===== src/rtl/core_types_pkg.sv =====
// Shared core type definitions: physical-register geometry and the PRF read
// request type used between the issue queues and the PRF read arbiter.
package core_types_pkg;

  // Physical register file geometry
  localparam int LOG_PR_COUNT       = 7;
  localparam int PRF_BANK_COUNT     = 4;
  localparam int LOG_PRF_BANK_COUNT = 2;

  // Width of the bank-local register index sent to a bank
  localparam int UPPER_PR_WIDTH = LOG_PR_COUNT - LOG_PRF_BANK_COUNT;

  // One PR read request as seen by a bank arbiter
  typedef struct packed {
    logic                    valid;
    logic [LOG_PR_COUNT-1:0] PR;
  } prf_rd_req_t;

  // Bank that holds a given PR (low-order interleave)
  function automatic logic [LOG_PRF_BANK_COUNT-1:0] pr_bank(input logic [LOG_PR_COUNT-1:0] pr);
    return pr[LOG_PRF_BANK_COUNT-1:0];
  endfunction

  // Row within the bank for a given PR
  function automatic logic [UPPER_PR_WIDTH-1:0] pr_upper(input logic [LOG_PR_COUNT-1:0] pr);
    return pr[LOG_PR_COUNT-1:LOG_PRF_BANK_COUNT];
  endfunction

endpackage


===== src/rtl/rr_pick_one.sv =====
// Round-robin single-winner picker: returns the first set request bit found
// scanning upward from ptr_i with wrap, as a one-hot grant plus its index.
module rr_pick_one #(
  parameter int WIDTH     = 4,
  parameter int LOG_WIDTH = $clog2(WIDTH)
) (
  input  logic [WIDTH-1:0]     req_i,
  input  logic [LOG_WIDTH-1:0] ptr_i,
  output logic [WIDTH-1:0]     gnt_o,
  output logic [LOG_WIDTH-1:0] idx_o,
  output logic                 any_o
);

  // Scan requesters in rotated order and keep the first hit
  always_comb begin : pick
    int                   pos;
    logic [LOG_WIDTH-1:0] sel;
    // NOTE: every output gets a default before the loop so no path leaves it unassigned (no latch).
    gnt_o = '0;
    idx_o = '0;
    any_o = 1'b0;
    pos   = 0;
    sel   = '0;
    for (int k = 0; k < WIDTH; k++) begin
      pos = int'(ptr_i) + k;
      if (pos >= WIDTH) begin
        pos = pos - WIDTH;
      end
      sel = LOG_WIDTH'(pos);
      if (!any_o && req_i[sel]) begin
        any_o      = 1'b1;
        gnt_o[sel] = 1'b1;
        idx_o      = sel;
      end
    end
  end

endmodule


===== src/rtl/prf_read_arbiter.sv =====
// PRF read arbiter: shares the banked PRF read ports among the issue queues.
// Each requester has a one-entry pending buffer; each bank runs its own
// round-robin pick; grants are registered into the bank-side read request.
module prf_read_arbiter
  import core_types_pkg::*;
#(
  parameter int REQUESTER_COUNT     = 4,
  parameter int LOG_REQUESTER_COUNT = $clog2(REQUESTER_COUNT)
) (
  input  logic                                               CLK,
  input  logic                                               RST,
  input  logic [REQUESTER_COUNT-1:0]                         req_valid_by_rq,
  input  logic [REQUESTER_COUNT-1:0][LOG_PR_COUNT-1:0]       req_PR_by_rq,
  output logic [REQUESTER_COUNT-1:0]                         req_ready_by_rq,
  input  logic [PRF_BANK_COUNT-1:0]                          bank_ready_by_bank,
  input  logic                                               flush,
  output logic [PRF_BANK_COUNT-1:0]                          bank_read_valid_by_bank,
  output logic [PRF_BANK_COUNT-1:0][UPPER_PR_WIDTH-1:0]      bank_read_upper_PR_by_bank,
  output logic [PRF_BANK_COUNT-1:0][LOG_REQUESTER_COUNT-1:0] bank_read_rq_by_bank
);

  // Pending buffers, one per requester
  logic [REQUESTER_COUNT-1:0]                   buf_valid_q, buf_valid_d;
  logic [REQUESTER_COUNT-1:0][LOG_PR_COUNT-1:0] buf_pr_q, buf_pr_d;

  // Round-robin pointer per bank
  logic [PRF_BANK_COUNT-1:0][LOG_REQUESTER_COUNT-1:0] rr_ptr_q, rr_ptr_d;

  // Registered bank-side read requests
  logic [PRF_BANK_COUNT-1:0]                          rd_valid_q, rd_valid_d;
  logic [PRF_BANK_COUNT-1:0][UPPER_PR_WIDTH-1:0]      rd_upper_q, rd_upper_d;
  logic [PRF_BANK_COUNT-1:0][LOG_REQUESTER_COUNT-1:0] rd_rq_q, rd_rq_d;

  // Per-cycle arbitration signals
  prf_rd_req_t [REQUESTER_COUNT-1:0]                  cand;
  logic [REQUESTER_COUNT-1:0]                         cand_granted;
  logic [PRF_BANK_COUNT-1:0][REQUESTER_COUNT-1:0]     bank_req;
  logic [PRF_BANK_COUNT-1:0][REQUESTER_COUNT-1:0]     bank_gnt;
  logic [PRF_BANK_COUNT-1:0][LOG_REQUESTER_COUNT-1:0] bank_idx;
  logic [PRF_BANK_COUNT-1:0]                          bank_any;

  // Ready depends only on buffer state, never on this cycle's req_valid
  assign req_ready_by_rq = ~buf_valid_q;

  assign bank_read_valid_by_bank    = rd_valid_q;
  assign bank_read_upper_PR_by_bank = rd_upper_q;
  assign bank_read_rq_by_bank       = rd_rq_q;

  // Candidate per requester: buffered entry wins over the (ignored) incoming req
  always_comb begin
    cand = '0;
    for (int r = 0; r < REQUESTER_COUNT; r++) begin
      cand[r].valid = buf_valid_q[r] | req_valid_by_rq[r];
      cand[r].PR    = buf_valid_q[r] ? buf_pr_q[r] : req_PR_by_rq[r];
    end
  end

  // Route each candidate to the request vector of its target bank
  always_comb begin
    bank_req = '0;
    for (int b = 0; b < PRF_BANK_COUNT; b++) begin
      for (int r = 0; r < REQUESTER_COUNT; r++) begin
        bank_req[b][r] = cand[r].valid
                       && (pr_bank(cand[r].PR) == LOG_PRF_BANK_COUNT'(b))
                       && bank_ready_by_bank[b]
                       && !flush;
      end
    end
  end

  genvar gb;
  generate
    for (gb = 0; gb < PRF_BANK_COUNT; gb++) begin : g_bank
      rr_pick_one #(
        .WIDTH     (REQUESTER_COUNT),
        .LOG_WIDTH (LOG_REQUESTER_COUNT)
      ) u_pick (
        .req_i (bank_req[gb]),
        .ptr_i (rr_ptr_q[gb]),
        .gnt_o (bank_gnt[gb]),
        .idx_o (bank_idx[gb]),
        .any_o (bank_any[gb])
      );
    end
  endgenerate

  // Collect winners, advance pointers past each winner, form the next bank reads
  always_comb begin
    cand_granted = '0;
    rr_ptr_d     = rr_ptr_q;
    rd_valid_d   = '0;
    rd_upper_d   = '0;
    rd_rq_d      = '0;
    for (int b = 0; b < PRF_BANK_COUNT; b++) begin
      cand_granted = cand_granted | bank_gnt[b];
      if (bank_any[b]) begin
        rr_ptr_d[b]   = (bank_idx[b] == LOG_REQUESTER_COUNT'(REQUESTER_COUNT - 1))
                        ? '0 : bank_idx[b] + LOG_REQUESTER_COUNT'(1);
        rd_valid_d[b] = 1'b1;
        rd_upper_d[b] = pr_upper(cand[bank_idx[b]].PR);
        rd_rq_d[b]    = bank_idx[b];
      end
    end
  end

  // Losers are parked in (or stay in) their buffer; winners free it; flush empties all
  always_comb begin
    buf_valid_d = buf_valid_q;
    buf_pr_d    = buf_pr_q;
    if (flush) begin
      buf_valid_d = '0;
    end else begin
      for (int r = 0; r < REQUESTER_COUNT; r++) begin
        if (cand_granted[r]) begin
          buf_valid_d[r] = 1'b0;
        end else if (cand[r].valid) begin
          buf_valid_d[r] = 1'b1;
          buf_pr_d[r]    = cand[r].PR;
        end
      end
    end
  end

  // State registers; reset discards buffered and in-flight requests
  always_ff @(posedge CLK or posedge RST) begin
    if (RST) begin
      // NOTE: the buffer PR payload is reset too; it is tiny and keeps outputs deterministic after reset.
      buf_valid_q <= '0;
      buf_pr_q    <= '0;
      rr_ptr_q    <= '0;
      rd_valid_q  <= '0;
      rd_upper_q  <= '0;
      rd_rq_q     <= '0;
    end else begin
      // NOTE: non-blocking assignments so every register samples pre-edge values.
      buf_valid_q <= buf_valid_d;
      buf_pr_q    <= buf_pr_d;
      rr_ptr_q    <= rr_ptr_d;
      rd_valid_q  <= rd_valid_d;
      rd_upper_q  <= rd_upper_d;
      rd_rq_q     <= rd_rq_d;
    end
  end

endmodule

===== config.mk =====
export PLATFORM = ihp-sg13g2
export DESIGN_NAME = prf_read_arbiter
export DESIGN_NICKNAME = d
export VERILOG_FILES = /design/src/rtl/core_types_pkg.sv /design/src/rtl/rr_pick_one.sv /design/src/rtl/prf_read_arbiter.sv
export SDC_FILE = /design/constraint.sdc
export NUM_CORES = 1
export LEC_CHECK = 0
export BUFFER_PORTS_ARGS = -buffer_cell sg13g2_buf_2
export CAP_MARGIN = 15
export CORE_ASPECT_RATIO = 0.5
export CORE_UTILIZATION = 59
export DETAILED_ROUTE_END_ITERATION = 12
export GPL_TIMING_DRIVEN = 0
export PLACE_DENSITY = 0.82
export SLEW_MARGIN = 20
export SYNTH_ARGS = -nofsm -noshare
export SYNTH_HDL_FRONTEND = slang
export SYNTH_SLANG_ARGS = --single-unit

===== constraint.sdc =====
create_clock -name CLK -period 2.4 [get_ports CLK]
set_input_delay 0.72 -clock CLK [delete_from_list [all_inputs] [get_ports CLK]]
set_output_delay 0.72 -clock CLK [all_outputs]
set_load 0.01 [all_outputs]

===== ihp-sg13g2_excerpts/config.mk =====
# Excerpt of ihp-sg13g2/config.mk
# The design's config.mk overrides what is set with ?=.
export DONT_USE_CELLS += \
sg13g2_lgcp_1 \
sg13g2_sighold \
sg13g2_slgcp_1 \
sg13g2_dfrbp_2
export MIN_ROUTING_LAYER    ?= Metal2
export MAX_ROUTING_LAYER    ?= Metal5

===== ihp-sg13g2_excerpts/tech.lef =====
# Excerpt of ihp-sg13g2/lef/sg13g2_tech.lef
LAYER Metal1
  TYPE ROUTING ;
  DIRECTION HORIZONTAL ;
  PITCH 0.42 ;
  WIDTH 0.16 ;
END Metal1
LAYER Metal2
  TYPE ROUTING ;
  DIRECTION VERTICAL ;
  PITCH 0.48 ;
  WIDTH 0.20 ;
END Metal2
LAYER Metal3
  TYPE ROUTING ;
  DIRECTION HORIZONTAL ;
  PITCH 0.42 ;
  WIDTH 0.20 ;
END Metal3
LAYER Metal4
  TYPE ROUTING ;
  DIRECTION VERTICAL ;
  PITCH 0.48 ;
  WIDTH 0.20 ;
END Metal4
LAYER Metal5
  TYPE ROUTING ;
  DIRECTION HORIZONTAL ;
  PITCH 0.42 ;
  WIDTH 0.20 ;
END Metal5
# Excerpt of ihp-sg13g2/lef/sg13g2_stdcell.lef
SITE CoreSite
  CLASS CORE ;
  SIZE 0.48 BY 3.78 ;
END CoreSite

===== ihp-sg13g2_excerpts/setRC.tcl =====
# Excerpt of ihp-sg13g2/setRC.tcl
# Resistance in kohm and capacitance in pF, per um of wire. Final timing uses extracted values instead.
set_layer_rc -layer Metal2 -resistance 2.53519E-03 -capacitance 1.69121E-04
set_layer_rc -layer Metal3 -resistance 1.54329E-03 -capacitance 1.82832E-04
set_layer_rc -layer Metal4 -resistance 6.31424E-04 -capacitance 1.66454E-04
set_layer_rc -layer Metal5 -resistance 6.84051E-04 -capacitance 8.57431E-05
set_wire_rc -signal -resistance 2.07259E-03 -capacitance 1.73072E-04
set_wire_rc -clock -resistance 2.48603E-03 -capacitance 1.44812E-04

===== ihp-sg13g2_excerpts/cells.lib =====
/* Parts of the Liberty data used for synthesis and timing (excerpt, values as in the source). It
   holds, for a selection of cell families, the type with the most total area after synthesis (run
   1). It also covers part of the worst setup path after layout (run 1). Some of that path's arcs
   have their delay table, with only the index points near the path's slews and loads. Of an arc's
   conditions, only those that set its delay on the path are kept. Further tables are examples, with
   their first few index points only. Other cells, attributes and tables are omitted. */
/* ihp-sg13g2/lib/sg13g2_stdcell_typ_1p20V_25C.lib */
library (sg13g2_stdcell_typ_1p20V_25C) {
  delay_model : table_lookup;
  capacitive_load_unit (1,pf);
  leakage_power_unit : "1pW";
  time_unit : "1ns";
  voltage_unit : "1V";
  nom_temperature : 25;
  nom_voltage : 1.2;
  operating_conditions (sg13g2_stdcell_typ_1p20V_25C) {
    process : 1;
    temperature : 25;
    voltage : 1.2;
  }
  power_lut_template (POWER_7x7ds1) {
    variable_1 : input_transition_time;
    variable_2 : total_output_net_capacitance;
  }
  lu_table_template (TIMING_DELAY_7x7ds1) {
    variable_1 : input_net_transition;
    variable_2 : total_output_net_capacitance;
  }
  power_lut_template (passive_POWER_7x1ds1) {
    variable_1 : input_transition_time;
  }
  cell (sg13g2_a22oi_1) {
    area : 10.8486;
    pin (Y) {
      direction : "output";
      function : "!((A1*A2)+(B1*B2))";
      timing () {
        related_pin : "A2";
        timing_sense : negative_unate;
        timing_type : combinational;
        when : "(A1 * B1)";
        cell_fall (TIMING_DELAY_7x7ds1) {
          index_1 ("0.0186, 0.0966");
          index_2 ("0.001, 0.0234");
          values ( \
            "0.0483823, 0.143352", \
            "0.0785711, 0.180684" \
          );
        }
      }
    }
    pin (A1) {
      direction : "input";
      capacitance : 0.00310361;
      rise_capacitance : 0.00308057;
      fall_capacitance : 0.00312665;
    }
    pin (A2) {
      direction : "input";
      capacitance : 0.00309569;
      rise_capacitance : 0.00314706;
      fall_capacitance : 0.00304433;
    }
    pin (B1) {
      direction : "input";
      capacitance : 0.00303787;
      rise_capacitance : 0.00317505;
      fall_capacitance : 0.0029007;
    }
    pin (B2) {
      direction : "input";
      capacitance : 0.00301539;
      rise_capacitance : 0.00307879;
      fall_capacitance : 0.002952;
    }
  }
  cell (sg13g2_and2_1) {
    area : 9.072;
    cell_leakage_power : 137.61;
    pin (X) {
      direction : "output";
      function : "(A*B)";
    }
    pin (A) {
      direction : "input";
      capacitance : 0.00254256;
      rise_capacitance : 0.00254437;
      fall_capacitance : 0.00254074;
    }
    pin (B) {
      direction : "input";
      capacitance : 0.00253612;
      rise_capacitance : 0.0025895;
      fall_capacitance : 0.00248274;
    }
  }
  cell (sg13g2_buf_4) {
    area : 14.5152;
    pin (X) {
      direction : "output";
      function : "A";
      timing () {
        related_pin : "A";
        timing_sense : positive_unate;
        timing_type : combinational;
        cell_fall (TIMING_DELAY_7x7ds1) {
          index_1 ("0.0186, 0.0966, 0.174");
          index_2 ("0.001, 0.0936");
          values ( \
            "0.0624446, 0.126646", \
            "0.0998451, 0.165055", \
            "0.124525, 0.191821" \
          );
        }
      }
    }
    pin (A) {
      direction : "input";
      capacitance : 0.00370215;
      rise_capacitance : 0.0038592;
      fall_capacitance : 0.00354511;
    }
  }
  cell (sg13g2_dfrbpq_1) {
    area : 48.9888;
    cell_leakage_power : 510.516;
    pin (Q) {
      direction : "output";
      function : "IQ";
    }
    pin (CLK) {
      direction : "input";
      capacitance : 0.00276968;
      rise_capacitance : 0.00296935;
      fall_capacitance : 0.00253673;
      internal_power () {
        rise_power (passive_POWER_7x1ds1) {
          index_1 ("0.0186, 0.0966, 0.174");
          values ( \
            "0.0110468, 0.0106605, 0.0106869" \
          );
        }
      }
    }
    pin (D) {
      direction : "input";
      capacitance : 0.00141962;
      rise_capacitance : 0.00140953;
      fall_capacitance : 0.00142972;
    }
    pin (RESET_B) {
      direction : "input";
      capacitance : 0.00508666;
      rise_capacitance : 0.00509659;
      fall_capacitance : 0.00507838;
    }
    ff (IQ,IQN) {
      clear : "RESET_B'";
      clocked_on : "CLK";
      next_state : "D";
    }
  }
  cell (sg13g2_mux2_1) {
    area : 18.144;
    cell_leakage_power : 246.339;
    pin (X) {
      direction : "output";
      function : "(!S*A0)+(S*A1)";
      timing () {
        related_pin : "S";
        timing_sense : negative_unate;
        timing_type : combinational;
        when : "(A0 * !A1)";
        cell_rise (TIMING_DELAY_7x7ds1) {
          index_1 ("0.0186, 0.0966, 0.174");
          index_2 ("0.001, 0.0234");
          values ( \
            "0.115562, 0.184804", \
            "0.148863, 0.218209", \
            "0.169573, 0.238893" \
          );
        }
      }
      internal_power () {
        related_pin : "S";
        rise_power (POWER_7x7ds1) {
          index_1 ("0.0186, 0.0966, 0.174");
          index_2 ("0.001, 0.0234, 0.039");
          values ( \
            "0.00907677, 0.00945737, 0.00948487", \
            "0.00898543, 0.00934673, 0.00940513", \
            "0.00895423, 0.00924473, 0.00930633" \
          );
        }
      }
    }
    pin (A0) {
      direction : "input";
      capacitance : 0.00278055;
      rise_capacitance : 0.00282301;
      fall_capacitance : 0.00273808;
    }
    pin (A1) {
      direction : "input";
      capacitance : 0.00288461;
      rise_capacitance : 0.0029269;
      fall_capacitance : 0.00284232;
    }
    pin (S) {
      direction : "input";
      capacitance : 0.00505031;
      rise_capacitance : 0.00509659;
      fall_capacitance : 0.00500403;
    }
  }
  cell (sg13g2_nand3_1) {
    area : 9.072;
    cell_leakage_power : 87.1848;
    pin (Y) {
      direction : "output";
      function : "!(A*B*C)";
    }
    pin (A) {
      direction : "input";
      capacitance : 0.00287977;
      rise_capacitance : 0.00291574;
      fall_capacitance : 0.0028438;
    }
    pin (B) {
      direction : "input";
      capacitance : 0.00300949;
      rise_capacitance : 0.00311491;
      fall_capacitance : 0.00290407;
    }
    pin (C) {
      direction : "input";
      capacitance : 0.00297917;
      rise_capacitance : 0.00310025;
      fall_capacitance : 0.00285809;
    }
  }
  cell (sg13g2_nand3b_1) {
    area : 12.7008;
    pin (Y) {
      direction : "output";
      function : "!(!A_N*B*C)";
      timing () {
        related_pin : "A_N";
        timing_sense : positive_unate;
        timing_type : combinational;
        cell_fall (TIMING_DELAY_7x7ds1) {
          index_1 ("0.0186, 0.0966, 0.174");
          index_2 ("0.001, 0.0234, 0.039");
          values ( \
            "0.0761481, 0.214057, 0.307378", \
            "0.107709, 0.245637, 0.339225", \
            "0.127132, 0.265134, 0.35891" \
          );
        }
      }
    }
    pin (A_N) {
      direction : "input";
      capacitance : 0.00222256;
      rise_capacitance : 0.00225252;
      fall_capacitance : 0.00219259;
    }
    pin (B) {
      direction : "input";
      capacitance : 0.00297309;
      rise_capacitance : 0.00307879;
      fall_capacitance : 0.00286738;
    }
    pin (C) {
      direction : "input";
      capacitance : 0.00298984;
      rise_capacitance : 0.00311115;
      fall_capacitance : 0.00286853;
    }
  }
  cell (sg13g2_nor2b_2) {
    area : 12.7008;
    pin (Y) {
      direction : "output";
      function : "!(A+!B_N)";
      timing () {
        related_pin : "B_N";
        timing_sense : positive_unate;
        timing_type : combinational;
        cell_rise (TIMING_DELAY_7x7ds1) {
          index_1 ("0.0186, 0.0966");
          index_2 ("0.001, 0.0468, 0.078");
          values ( \
            "0.0785573, 0.213982, 0.30378", \
            "0.116584, 0.252127, 0.34221" \
          );
        }
      }
    }
    pin (A) {
      direction : "input";
      capacitance : 0.00567165;
      rise_capacitance : 0.00582798;
      fall_capacitance : 0.00551533;
    }
    pin (B_N) {
      direction : "input";
      capacitance : 0.00268047;
      rise_capacitance : 0.00272502;
      fall_capacitance : 0.00263592;
    }
  }
  cell (sg13g2_o21ai_1) {
    area : 9.072;
    cell_leakage_power : 126.64;
    pin (Y) {
      direction : "output";
      function : "!((A1+A2)*B1)";
      timing () {
        related_pin : "B1";
        timing_sense : negative_unate;
        timing_type : combinational;
        when : "(!A1 * A2)";
        cell_rise (TIMING_DELAY_7x7ds1) {
          index_1 ("0.0186, 0.0966");
          index_2 ("0.001, 0.0234, 0.039");
          values ( \
            "0.0262113, 0.103863, 0.156151", \
            "0.049992, 0.147256, 0.200681" \
          );
        }
      }
    }
    pin (A1) {
      direction : "input";
      capacitance : 0.00337155;
      rise_capacitance : 0.00346418;
      fall_capacitance : 0.00327892;
    }
    pin (A2) {
      direction : "input";
      capacitance : 0.0033406;
      rise_capacitance : 0.00352754;
      fall_capacitance : 0.00315366;
    }
    pin (B1) {
      direction : "input";
      capacitance : 0.00320963;
      rise_capacitance : 0.00329962;
      fall_capacitance : 0.00311964;
    }
  }
}

Use of the excerpt's cells after synthesis (run 1)

Instances and area:

| library cell     | count | area (um^2) |
|---|---|---|
| dfrbpq_1         | 72    | 3,527.2 |
| mux2_1           | 52    | 943.5 |
| o21ai_1          | 44    | 399.2 |
| and2_1           | 36    | 326.6 |
| nand3_1          | 28    | 254.0 |
| a22oi_1          | 23    | 249.5 |
| nand3b_1         | 12    | 152.4 |
| buf_4            | 7     | 101.6 |
| nor2b_2          | 4     | 50.8 |
| other types (24) | 286   | 3,229.6 |
| all cells        | 564   | 9,234.4 |

Worst setup path after layout (run 1), arc by arc

With extracted wires. A load is pins plus wire; the timer also models wire resistance, so a delay can differ from the table's value at that load.

Path kind: in2reg
Arrival at the input port: 0.7200 ns

Arc by arc:

| library cell | timing arc | transitions | wire delay to the input (ns) | slew at the input (ns) | load (pF) | arc delay (ns) |
|---|---|---|---|---|---|---|
| buf_2        | A->X       | fall->fall  | 0.0000                       | 0.0001                 | 0.0183    | 0.0754 |
| buf_2        | A->X       | fall->fall  | 0.0002                       | 0.0394                 | 0.0504    | 0.1359 |
| nand2b_1     | A_N->Y     | fall->fall  | 0.0009                       | 0.0863                 | 0.0045    | 0.1059 |
| buf_2        | A->X       | fall->fall  | 0.0000                       | 0.0418                 | 0.0166    | 0.0928 |
| buf_2        | A->X       | fall->fall  | 0.0001                       | 0.0377                 | 0.0401    | 0.1225 |
| nor2_2       | B->Y       | fall->rise  | 0.0002                       | 0.0737                 | 0.0146    | 0.0925 |
| a22oi_1      | A2->Y      | rise->fall  | 0.0002                       | 0.0825                 | 0.0155    | 0.1383 |
| nand3b_1     | A_N->Y     | fall->fall  | 0.0001                       | 0.1157                 | 0.0074    | 0.1518 |
| nand4_1      | C->Y       | fall->rise  | 0.0000                       | 0.0915                 | 0.0086    | 0.0886 |
| nor2b_2      | B_N->Y     | rise->rise  | 0.0002                       | 0.0666                 | 0.0388    | 0.2130 |
| inv_4        | A->Y       | rise->fall  | 0.0012                       | 0.1744                 | 0.0377    | 0.0839 |
| o21ai_1      | B1->Y      | fall->rise  | 0.0002                       | 0.0621                 | 0.0082    | 0.0680 |
| nand4_1      | B->Y       | rise->fall  | 0.0000                       | 0.1240                 | 0.0059    | 0.1447 |
| buf_4        | A->X       | fall->fall  | 0.0001                       | 0.1082                 | 0.0444    | 0.1339 |
| mux2_1       | S->X       | fall->rise  | 0.0008                       | 0.0494                 | 0.0050    | 0.1411 |

Data arrival time: 2.5125 ns
Data required time: 2.5696 ns
Slack: 0.0571 ns

==> key figures, run 1 <==
Status
  • Outcome: finished with violations
  • Failing checks: max-fanout violations

Synth
  • Top post-synthesis cells by area: dfrbpq_1, mux2_1, mux4_1
  • Yosys cell types: 33
  • Synthesized net count: 603
  • Post-synth top cells: dfrbpq_1, mux2_1, o21ai_1, and2_1, nor2_1
  • Mapped Cells: 564
  • Part of the Yosys area used for sequential elements: 38.2%
  • Most common cell in the netlist: dfrbpq_1
  • Synthesized flop and latch total: 72
  • Synth top area share: 38.2%
  • Largest area contributor in the netlist: dfrbpq_1
  • Ys flop type: dfrbpq_1
  • Mean Syn Cell Area: 16.4 um^2
  • Cell Area, Synth: 0.00924 mm^2
  • Synthesis warning total: 1

Timing
  • Max-fanout violation count: 1
  • Final Worst Setup Slack: 0.0571 ns
  • Max-slew violation count: 0
  • Max frequency: 427 MHz
  • Final worst-path cycle share: 97.6%
  • Final Hold Viols: 0
  • Worst-Margin Slew: 0.384 ns
  • Minimum clock period: 2.34 ns
  • Clock Skew: 0.0143 ns
  • Final Setup Violations: 0
  • RSZ-0062 raised after global routing: true
  • Max transition margin: 84.7%

Place
  • Gpl congestion: 0.477
  • IO Port Bufs: 72
  • DP Wirelength: 15,800 um
  • Inst Count DP: 661
  • Setup WS pre-CTS: -0.355 ns

Clock network
  • Clock tree buffer depth: 2
  • Clk slew on worst S/H paths: 0.03 ns
  • CTS HTree Levels: 4
  • CTS tree: built
  • Hold buffer count at cts: 0
  • Total CTS buffers: 17
  • Number of clock sinks: 72
  • Clock Latency Late Sink: 0.30 ns
  • Clock root cell: buf_8

Setup path
  • Crit end category: register
  • Most frequent CP cell: buf_2
  • CP endpoint: buf_pr_q[24]
  • Critical path, cell by cell: buf_2 > buf_2 > nand2b_1 > buf_2 > buf_2 > nor2_2 > a22oi_1 > nand3b_1 > nand4_1 > nor2b_2 > inv_4 > o21ai_1 > nand4_1 > buf_4 > mux2_1
  • Setup CP Type: in -> reg
  • Worst Path Required: 2.57 ns
  • Worst Path Max Fanout: 8
  • Startpoint types: input port
  • Slowest cell on crit path: nor2b_2
  • CP max stage delay: 0.21 ns
  • Worst r2r src: buf_valid_q[2]
  • Reg-to-reg setup timing slack: 0.18 ns
  • CP arrival: 2.51 ns
  • Worst r2r path cells: 12
  • R2R Path End: bank_read_upper_PR_by_bank[8]
  • Launch point of the worst path: flush

Final layout
  • Area growth, synth to finish: 18.4%
  • N_diodes: 0
  • Final cell count without fillers: 694
  • Layout cell share with drive strength beyond 1: 19.2%
  • Final #Nets: 727

Pwr
  • Pwr/cell area: 521 mW/mm^2
  • Int Pwr: 4.10 mW
  • Comb pwr share: 34.3%
  • Clock power share: 25.3%
  • Worst IR drop on VDD: 0.00975 V
  • Total Power: 5.69 mW
  • NetSw: 1.60 mW
  • Switch share: 28.0%
  • Pleak: 361 nW
  • Flop pwr share: 40.4%

Floorplan
  • Die area: 0.0262 mm^2
  • Die Y: 123 um
  • Row Count: 23
  • Die X: 212 um
  • TAP cells: 0
  • IO Count: 75
  • Core Region: 0.0154 mm^2
  • Starting Density: 60.1%

Detailed routing
  • Post-Route WL: 20,700 um
  • Routed Antenna Nets: 0
  • Iteration-0 DRC Markers: 338
  • Wire length on Metal4: 1100 um
  • Post-route DRC: 0
  • Metal3 WL: 9410 um
  • Initial DRT Pass Iterations: 5
  • Via Count: 4,855
  • Vias per cell: 7.00
  • WL/cell: 29.8 um
  • Wire length on Metal2: 10,200 um

Run
  • Max Cap Violations: 0

Global routing
  • Initial antenna violation count: 0
  • Vias in the first global route: 4,574
  • Global route overflow: 0
  • GRT Overall Usage: 10.3%
  • First-pass GRT wire length: 31,500 um
  • Largest net degree at the start of global routing: 17

Worst hold path
  • Worst hold path type: reg -> reg
==> layout by cell type, fill, tap and decap left out, types with 24 or more instances in the layout <==
| cell type | count |
|---|---|
| nand3_1 | 28 |
| nand2_1 | 26 |
| a21oi_1 | 24 |
| nor2_1 | 33 |
| o21ai_1 | 44 |
| and2_1 | 36 |
| mux2_1 | 52 |
| inv_1 | 40 |
| buf_1 | 51 |
| buf_2 | 95 |
| dfrbpq_1 | 72 |
==> power groups by stage <==
stage / Combinational [mW] / Sequential (mW) / Clock [mW]
5_1_grt: 2.11 / 2.33 / 1.50
6_report: 1.96 / 2.30 / 1.44
3_3_place_gp: 1.82 / 2.30 / 0
4_1_cts: 1.92 / 2.30 / 1.45
3_5_place_dp: 1.90 / 2.31 / 0
2_1_floorplan: 1.40 / 2.29 / 0
==> worst max-delay path, delay by kind of cell <==
kind	cells	cell delay, ns
buf+inv	6	0.64
mux	1	0.14
simple gates	6	0.79
compound gates	2	0.21
==> state kept, by name, indices dropped and copies added, names as in the netlist <==
name / flops
buf_valid_q: 4
bank_read_upper_PR_by_bank: 20
bank_read_valid_by_bank: 4
bank_read_rq_by_bank: 8
buf_pr_q: 28
rr_ptr_q: 8
==> what timing repair did <==
item / 4_1_cts / 5_1_grt
setup buffers: 0 / 8
resized for setup: 2 / 2
setup endpoints to repair: 2 / 18
pin swaps: 0 / 5
endpoints found under the hold margin: 0 / 0
==> logic make-up (layout without fill, tap and decap cells) <==
| logic type | count (synthesis) | count (layout) | share of synthesized area [%] |
|---|---|---|---|
| AO/OA/AOI/OAI | 121 | 121 | 13.7 |
| multiplexers | 75 | 75 | 19.7 |
| flip-flops | 72 | 72 | 38.2 |
| buffers and inverters | 83 | 213 | 7.05 |
| AND/OR/NAND/NOR | 213 | 213 | 21.3 |
==> cell type report <==
class / instances / area (um^2)
Inverter: 34 / 192
Fill cell: 680 / 4420
Clock buffer: 17 / 749
Buffer: 49 / 459
Sequential cell: 72 / 3530
Timing Repair Buffer: 105 / 898
Clock inverter: 8 / 43.5
Multi-Input combinational cell: 409 / 5070
==> how the worst min path moves through the flow <==
stage                  from           end  slack, ns  cells past startpoint
2_1_floorplan  buf_pr_q[23]  buf_pr_q[23]       0.30                      1
3_3_place_gp   buf_pr_q[10]  buf_pr_q[10]       0.31                      1
3_5_place_dp   buf_pr_q[19]  buf_pr_q[19]       0.31                      1
4_1_cts        buf_pr_q[19]  buf_pr_q[19]       0.32                      1
5_1_grt        buf_pr_q[10]  buf_pr_q[10]       0.33                      1
6_report       buf_pr_q[11]  buf_pr_q[11]       0.32                      1
==> routing by layer <==
metal / track usage, % / up-vias / part of all wire (%)
Metal1: - / 2357 / -
Metal2: 25.5 / 2275 / 49
Metal3: 16.5 / 219 / 45
Metal4: 0.170 / 4 / 5.3
Metal5: 0 / - / 0.11
==> stage by stage <==
stage          hold slack [ns]  util (%)  TNS [ns]  cell area (um^2)
6_report                 0.317      71.2         0             10900
5_1_grt                  0.329      71.2   -0.0110             10900
4_1_cts                  0.319      70.8         0             10900
3_5_place_dp             0.311      65.6     -7.71             10100
3_3_place_gp             0.309      64.4    -20.16              9890
2_1_floorplan            0.299         -         0              9240
Note: power is estimated with default switching activity, not from simulation.
==> inputs of run 2 (changes only) <==
--- a/config.mk
+++ b/config.mk
@@ -12,7 +12,6 @@
 export DETAILED_ROUTE_END_ITERATION = 12
 export GPL_TIMING_DRIVEN = 0
 export PLACE_DENSITY = 0.82
-export SLEW_MARGIN = 20
 export SYNTH_ARGS = -nofsm -noshare
 export SYNTH_HDL_FRONTEND = slang
 export SYNTH_SLANG_ARGS = --single-unit
==> constraint.sdc (replaced) <==
create_clock -name CLK -period 2.5 [get_ports CLK]
set_input_delay 0.75 -clock CLK [delete_from_list [all_inputs] [get_ports CLK]]
set_output_delay 0.75 -clock CLK [all_outputs]
set_load 0.005 [all_outputs]
==> key figures, run 2 (same netlist as run 1, synthesis figures left out) <==
Clock network
  • Total CTS buffers: 17 (unchanged)
  • CTS tree: built
  • Clock tree buffer depth: 2 (unchanged)
  • CTS HTree Levels: 4 (unchanged)
  • Number of clock sinks: 72 (unchanged)
  • Hold buffer count at cts: 0 (unchanged)
  • Clock Latency Late Sink: 0.29 ns (about the same)
  • Clock root cell: buf_8
  • Clk slew on worst S/H paths: 0.03 ns (about the same)

Pwr
  • Total Power: 5.44 mW (-4.4%)
  • Worst IR drop on VDD: 0.00927 V (-4.9%)
  • Pwr/cell area: 499 mW/mm^2 (-4.1%)
  • Pleak: 363 nW (+0.70%)

Place
  • DP Wirelength: 15,800 um (unchanged)
  • Inst Count DP: 661 (unchanged)
  • IO Port Bufs: 72 (unchanged)
  • Gpl congestion: 0.477 (unchanged)

Timing
  • Max transition margin: 84.9% (+0.18 points)
  • Final worst-path cycle share: 95.2%
  • Minimum clock period: 2.38 ns
  • Max-slew violation count: 0 (unchanged)
  • Clock Skew: 0.0157 ns (+0.00145 ns)
  • Final Hold Viols: 0 (unchanged)
  • Hold Slack: 0.317 ns (-0.0000150 ns)
  • RSZ-0062 raised after global routing: false
  • Final Setup Violations: 0 (unchanged)
  • Max frequency: 420 MHz
  • Sum of negative setup slack: 0 ns (unchanged)
  • Max-fanout violation count: 1 (unchanged)
  • Worst-Margin Slew: 0.379 ns (-0.00460 ns)

Setup path
  • Worst r2r path cells: 13 (+1)
  • Worst r2r src: buf_valid_q[1]
  • Setup CP Type: in -> reg
  • Worst Path Max Fanout: 8 (unchanged)
  • Worst Path Required: 2.67 ns (+0.10 ns)
  • CP arrival: 2.55 ns (+0.04 ns)
  • R2R Path End: bank_read_upper_PR_by_bank[8]
  • Crit end category: register
  • Startpoint types: input port
  • Reg-to-reg setup timing slack: 0.27 ns (+0.09 ns)

Global routing
  • Vias in the first global route: 4,570 (-0.087%)
  • Largest net degree at the start of global routing: 17 (unchanged)
  • GRT Overall Usage: 10.3% (about the same)
  • Global route overflow: 0 (unchanged)
  • Initial antenna violation count: 0 (unchanged)
  • First-pass GRT wire length: 31,500 um (unchanged)

Floorplan
  • Die area: 0.0262 mm^2 (unchanged)
  • TAP cells: 0 (unchanged)
  • Row Count: 23 (unchanged)
  • Core Region: 0.0154 mm^2 (unchanged)
  • Starting Density: 60.1% (unchanged)
  • IO Count: 75 (unchanged)
  • Die X: 212 um (unchanged)
  • Die Y: 123 um (unchanged)

Final layout
  • Most frequent cells in the layout: buf_2, dfrbpq_1, mux2_1, buf_1, o21ai_1
  • Commonest non-fill, non-tap cell in the layout: buf_2
  • Fillers: 680 (unchanged)
  • N_diodes: 0 (unchanged)
  • Final cell count without fillers: 689 (-0.72%)
  • Final #Nets: 722 (-0.69%)
  • Layout cell share with drive strength beyond 1: 19.2% (about the same)
  • FF/Latch Area: 0.00353 mm^2 (unchanged)
  • Final Util: 70.9% (-0.26 points)
  • Biggest register: buf_pr_q
  • Largest register FFs: 28 (unchanged)
  • Area growth, synth to finish: 18.0%
  • Area of the multi-input gates: 0.00506 mm^2 (about the same)

Detailed routing
  • Initial DRT Pass Iterations: 5 (unchanged)
  • Post-route DRC: 0 (unchanged)
  • Routed Antenna Nets: 0 (unchanged)
  • WL/cell: 29.9 um (+0.19%)
  • Via Count: 4,845 (-0.21%)
  • Post-Route WL: 20,600 um (-0.53%)
  • Iteration-0 DRC Markers: 375 (+11%)
  • Vias per cell: 7.03 (+0.52%)

Status
  • Failing checks: max-fanout violations
  • Outcome: finished with violations

Worst hold path
  • Hold Path End: buf_pr_q[11]
  • Worst Hold Depth: 1 (unchanged)
  • HP Start: buf_pr_q[11]
  • Worst hold path type: reg -> reg

Run
  • Max Cap Violations: 0 (unchanged)
-- run 2: per-stage QoR --
stage	setup WS [ns]	cell area [um^2]
after global placement	-0.223	9890
final	0.120	10900
after CTS	0.0225	10900
after detailed placement	-0.285	10100
after floorplan	0.288	9240
after global routing	0.00778	10900
-- run 2: power by group --
part	internal, mW	switching, mW
clock network	0.965	0.415
registers	2.08	0.130
logic	0.886	0.966
-- run 2: layout make-up --
cell class                      count  area share, %
Multi-Input combinational cell    409           46.5
Sequential cell                    72           32.4
Timing Repair Buffer              100           7.91
Clock buffer                       17           6.88
Buffer                             49           4.21
Inverter                           34           1.77
Clock inverter                      8          0.400
-- run 2: critical path, stage by stage --
cell and delay, ns:
buf_2 0.08, buf_2 0.13, nand2b_1 0.11, buf_2 0.09, buf_2 0.12, nor2_1 0.07
a22oi_1 0.11, and2_2 0.15, a221oi_1 0.14, nor2_1 0.06, nor2b_2 0.16, inv_4 0.08
o21ai_1 0.07, nand4_1 0.14, buf_4 0.14, mux2_1 0.14
-- run 2: worst max-delay path by stage --
stage / from / to / slack (ns) / cells after the start
2_1_floorplan: RST / bank_read_rq_by_bank[0] / 0.29 / 1
3_3_place_gp: RST / buf_pr_q[1] / -0.22 / 2
3_5_place_dp: flush / bank_read_upper_PR_by_bank[13] / -0.28 / 14
4_1_cts: flush / bank_read_upper_PR_by_bank[13] / 0.02 / 14
5_1_grt: flush / buf_pr_q[27] / 0.008 / 16
6_report: flush / buf_pr_q[24] / 0.12 / 16
-- run 2: per-layer routing --
layer	up-vias	wire (um)	global-route usage, %
Metal5	-	31	0
Metal4	6	1080	0.170
Metal3	222	9380	16.5
Metal2	2269	10100	25.5
Metal1	2348	-	-
-- run 2: repair_timing --
item / CTS / global route
setup buffers: 0 / 3
gates resized for setup: 0 / 3
setup endpoints to repair: 0 / 19
==> inputs of run 3 (changes only) <==
==> constraint.sdc (replaced) <==
create_clock -name CLK -period 2.5 [get_ports CLK]
set_input_delay 0.125 -clock CLK [delete_from_list [all_inputs] [get_ports CLK]]
set_output_delay 0.125 -clock CLK [all_outputs]
set_load 0.005 [all_outputs]
==> key figures, run 3 (same netlist as run 1, synthesis figures left out) <==
Status
  • Outcome: finished with violations
  • Failing checks: max-fanout violations

Clock network
  • Post-CTS Setup Bufs: 0 (unchanged)
  • Clock root cell: buf_8
  • Hold buffer count at cts: 0 (unchanged)
  • Clock Latency Late Sink: 0.29 ns (about the same)
  • Post-CTS sizing: 0 (unchanged)
  • Number of clock sinks: 72 (unchanged)
  • CTS HTree Levels: 4 (unchanged)
  • CTS tree: built
  • Clock tree buffer depth: 2 (unchanged)
  • Clk slew on worst S/H paths: 0.03 ns (about the same)
  • Total CTS buffers: 17 (unchanged)

Floorplan
  • Die Y: 123 um (unchanged)
  • Starting Density: 60.1% (unchanged)
  • Die X: 212 um (unchanged)
  • Row Count: 23 (unchanged)
  • TAP cells: 0 (unchanged)
  • Core Region: 0.0154 mm^2 (unchanged)
  • Die area: 0.0262 mm^2 (unchanged)
  • IO Count: 75 (unchanged)

Setup path
  • Critical path, cell by cell: buf_4 > buf_1 > nor2_1 > a22oi_1 > buf_1 > buf_1 > nand2_1 > mux4_1 > o21ai_1 > a21o_1 > buf_2 > mux4_1 > and2_1
  • Reg-to-reg setup timing slack: 0.27 ns (about the same)
  • Worst Path Max Fanout: 8 (unchanged)
  • CP bufs+invs: 5 (-1)
  • Crit path max-delay family: buffers and inverters
  • Most frequent CP cell: buf_1
  • R2R Path End: bank_read_upper_PR_by_bank[8]
  • Setup CP Type: reg -> reg
  • Worst r2r path cells: 13 (unchanged)
  • CP max stage delay: 0.27 ns (+0.11 ns)
  • Worst Path Required: 2.68 ns (about the same)
  • Slowest cell on crit path: mux4_1
  • CP arrival: 2.41 ns (-0.14 ns)
  • Worst r2r src: buf_valid_q[1]
  • Crit end category: register
  • Levels on crit path: 13 (-3)
  • Startpoint types: register

Final layout
  • Layout cell share with drive strength beyond 1: 18.7% (-0.50 points)
  • Area growth, synth to finish: 17.6%
  • Most frequent cells in the layout: buf_2, dfrbpq_1, mux2_1, buf_1, o21ai_1
  • N_diodes: 0 (unchanged)
  • Largest register FFs: 28 (unchanged)
  • Biggest register: buf_pr_q
  • Final instance area: 0.0109 mm^2 (-0.30%)
  • Commonest non-fill, non-tap cell in the layout: buf_2
  • Final #Nets: 719 (-0.42%)
  • Fillers: 685 (+0.74%)

Timing
  • Final Hold Viols: 0 (unchanged)
  • Final Setup Violations: 0 (unchanged)
  • RSZ-0062 raised after global routing: false
  • Worst-Margin Slew: 0.388 ns (+0.00908 ns)
  • Max-fanout violation count: 1 (unchanged)
  • Clock Skew: 0.0155 ns (-0.000196 ns)
  • Max frequency: 448 MHz (+6.5%)
  • Max transition margin: 84.5% (-0.36 points)
  • Sum of negative setup slack: 0 ns (unchanged)
  • Minimum clock period: 2.23 ns (-0.146 ns)
  • Max-slew violation count: 0 (unchanged)
  • Final worst-path cycle share: 89.4% (-5.8 points)
  • Final Worst Setup Slack: 0.266 ns (+0.146 ns)

Pwr
  • Clock power share: 25.4% (about the same)
  • Pwr/cell area: 501 mW/mm^2 (+0.22%)
  • Worst IR drop on VDD: 0.00908 V (-2.1%)
  • Pleak: 365 nW (+0.37%)
  • NetSw: 1.51 mW (about the same)
  • Flop pwr share: 40.6% (about the same)
  • Total Power: 5.44 mW (about the same)
  • Switch share: 27.8% (about the same)
  • Int Pwr: 3.93 mW (about the same)
  • Comb pwr share: 34.0% (about the same)

Global routing
  • Metal4 usage: 0.170% (unchanged)
  • Routing usage on Metal2: 25.5% (unchanged)
  • Initial antenna violation count: 0 (unchanged)
  • First-pass GRT wire length: 31,500 um (unchanged)
  • GRT Overall Usage: 10.3% (unchanged)
  • Largest net degree at the start of global routing: 17 (unchanged)
  • Global routing Metal3 resource utilization: 16.5% (unchanged)
  • Gr busiest metal: Metal2
  • Global route overflow: 0 (unchanged)
  • Vias in the first global route: 4,570 (unchanged)

Worst hold path
  • Worst Hold Depth: 2 (+1)
  • Worst hold path type: in -> reg
  • HP Start: req_PR_by_rq[8]
  • Hold Path End: buf_pr_q[8]

Place
  • Gpl congestion: 0.477 (unchanged)
  • IO Port Bufs: 72 (unchanged)
  • DP Wirelength: 15,800 um (unchanged)
  • DP Area: 0.0101 mm^2 (unchanged)
  • Setup WS pre-CTS: 0.250 ns (+0.535 ns)

Detailed routing
  • Post-route DRC: 0 (unchanged)
  • Post-Route WL: 20,500 um (-0.34%)
  • Routed Antenna Nets: 0 (unchanged)
  • Via Count: 4,807 (-0.78%)
  • Initial DRT Pass Iterations: 5 (unchanged)
  • Vias per cell: 7.01 (-0.35%)
  • Iteration-0 DRC Markers: 413 (+10%)
  • WL/cell: 29.9 um (+0.10%)

Run
  • Max Cap Violations: 0 (unchanged)
==> run 3: cell types whose count changed in the layout (fill, tap and decap cells not counted) <==
cell	change
buf_2	-3
a21oi_1	+1
a21oi_2	-1
==> run 3: worst max path at each step <==
stage,from,endpoint
floorplan,buf_valid_q[2],bank_read_upper_PR_by_bank[8]
global placement,RST,buf_pr_q[1]
detailed placement,buf_valid_q[2],bank_read_upper_PR_by_bank[8]
CTS,buf_valid_q[1],bank_read_upper_PR_by_bank[8]
global route,buf_valid_q[2],bank_read_upper_PR_by_bank[13]
finish,buf_valid_q[1],bank_read_upper_PR_by_bank[8]
==> run 3: stage by stage <==
stage | hold slack, ns | std cells | util [%]
3_5_place_dp | 0.311 | 661 | 65.6
3_3_place_gp | 0.309 | 636 | 64.4
2_1_floorplan | 0.254 | 564 | -
4_1_cts | 0.0528 | 686 | 70.7
6_report | 0.0573 | 686 | 70.7
5_1_grt | 0.0670 | 686 | 70.7
==> run 3: per-layer routing <==
layer / vias to the layer above / wire length, um / share of wire (%)
Metal1: 2343 / - / -
Metal2: 2267 / 10100 / 49
Metal3: 194 / 9330 / 45
Metal4: 3 / 1030 / 5.0
Metal5: - / 13 / 0.063
==> run 3: area by class of cell <==
class,count,area (um^2),share of cell area (%)
plain buffers,49,459,4.23
clock buffers,17,749,6.90
clock inverters,8,43.5,0.401
inverters,34,192,1.77
multi-input cells,409,5060,46.6
flip-flops and latches,72,3530,32.5
repair buffers,97,835,7.68
==> run 3: power groups by stage <==
stage / Combinational (mW) / Sequential (mW) / Clock [mW]
5_1_grt: 2.00 / 2.23 / 1.44
4_1_cts: 1.82 / 2.21 / 1.40
3_3_place_gp: 1.72 / 2.21 / 0
3_5_place_dp: 1.80 / 2.21 / 0
6_report: 1.85 / 2.21 / 1.38
2_1_floorplan: 1.34 / 2.18 / 0
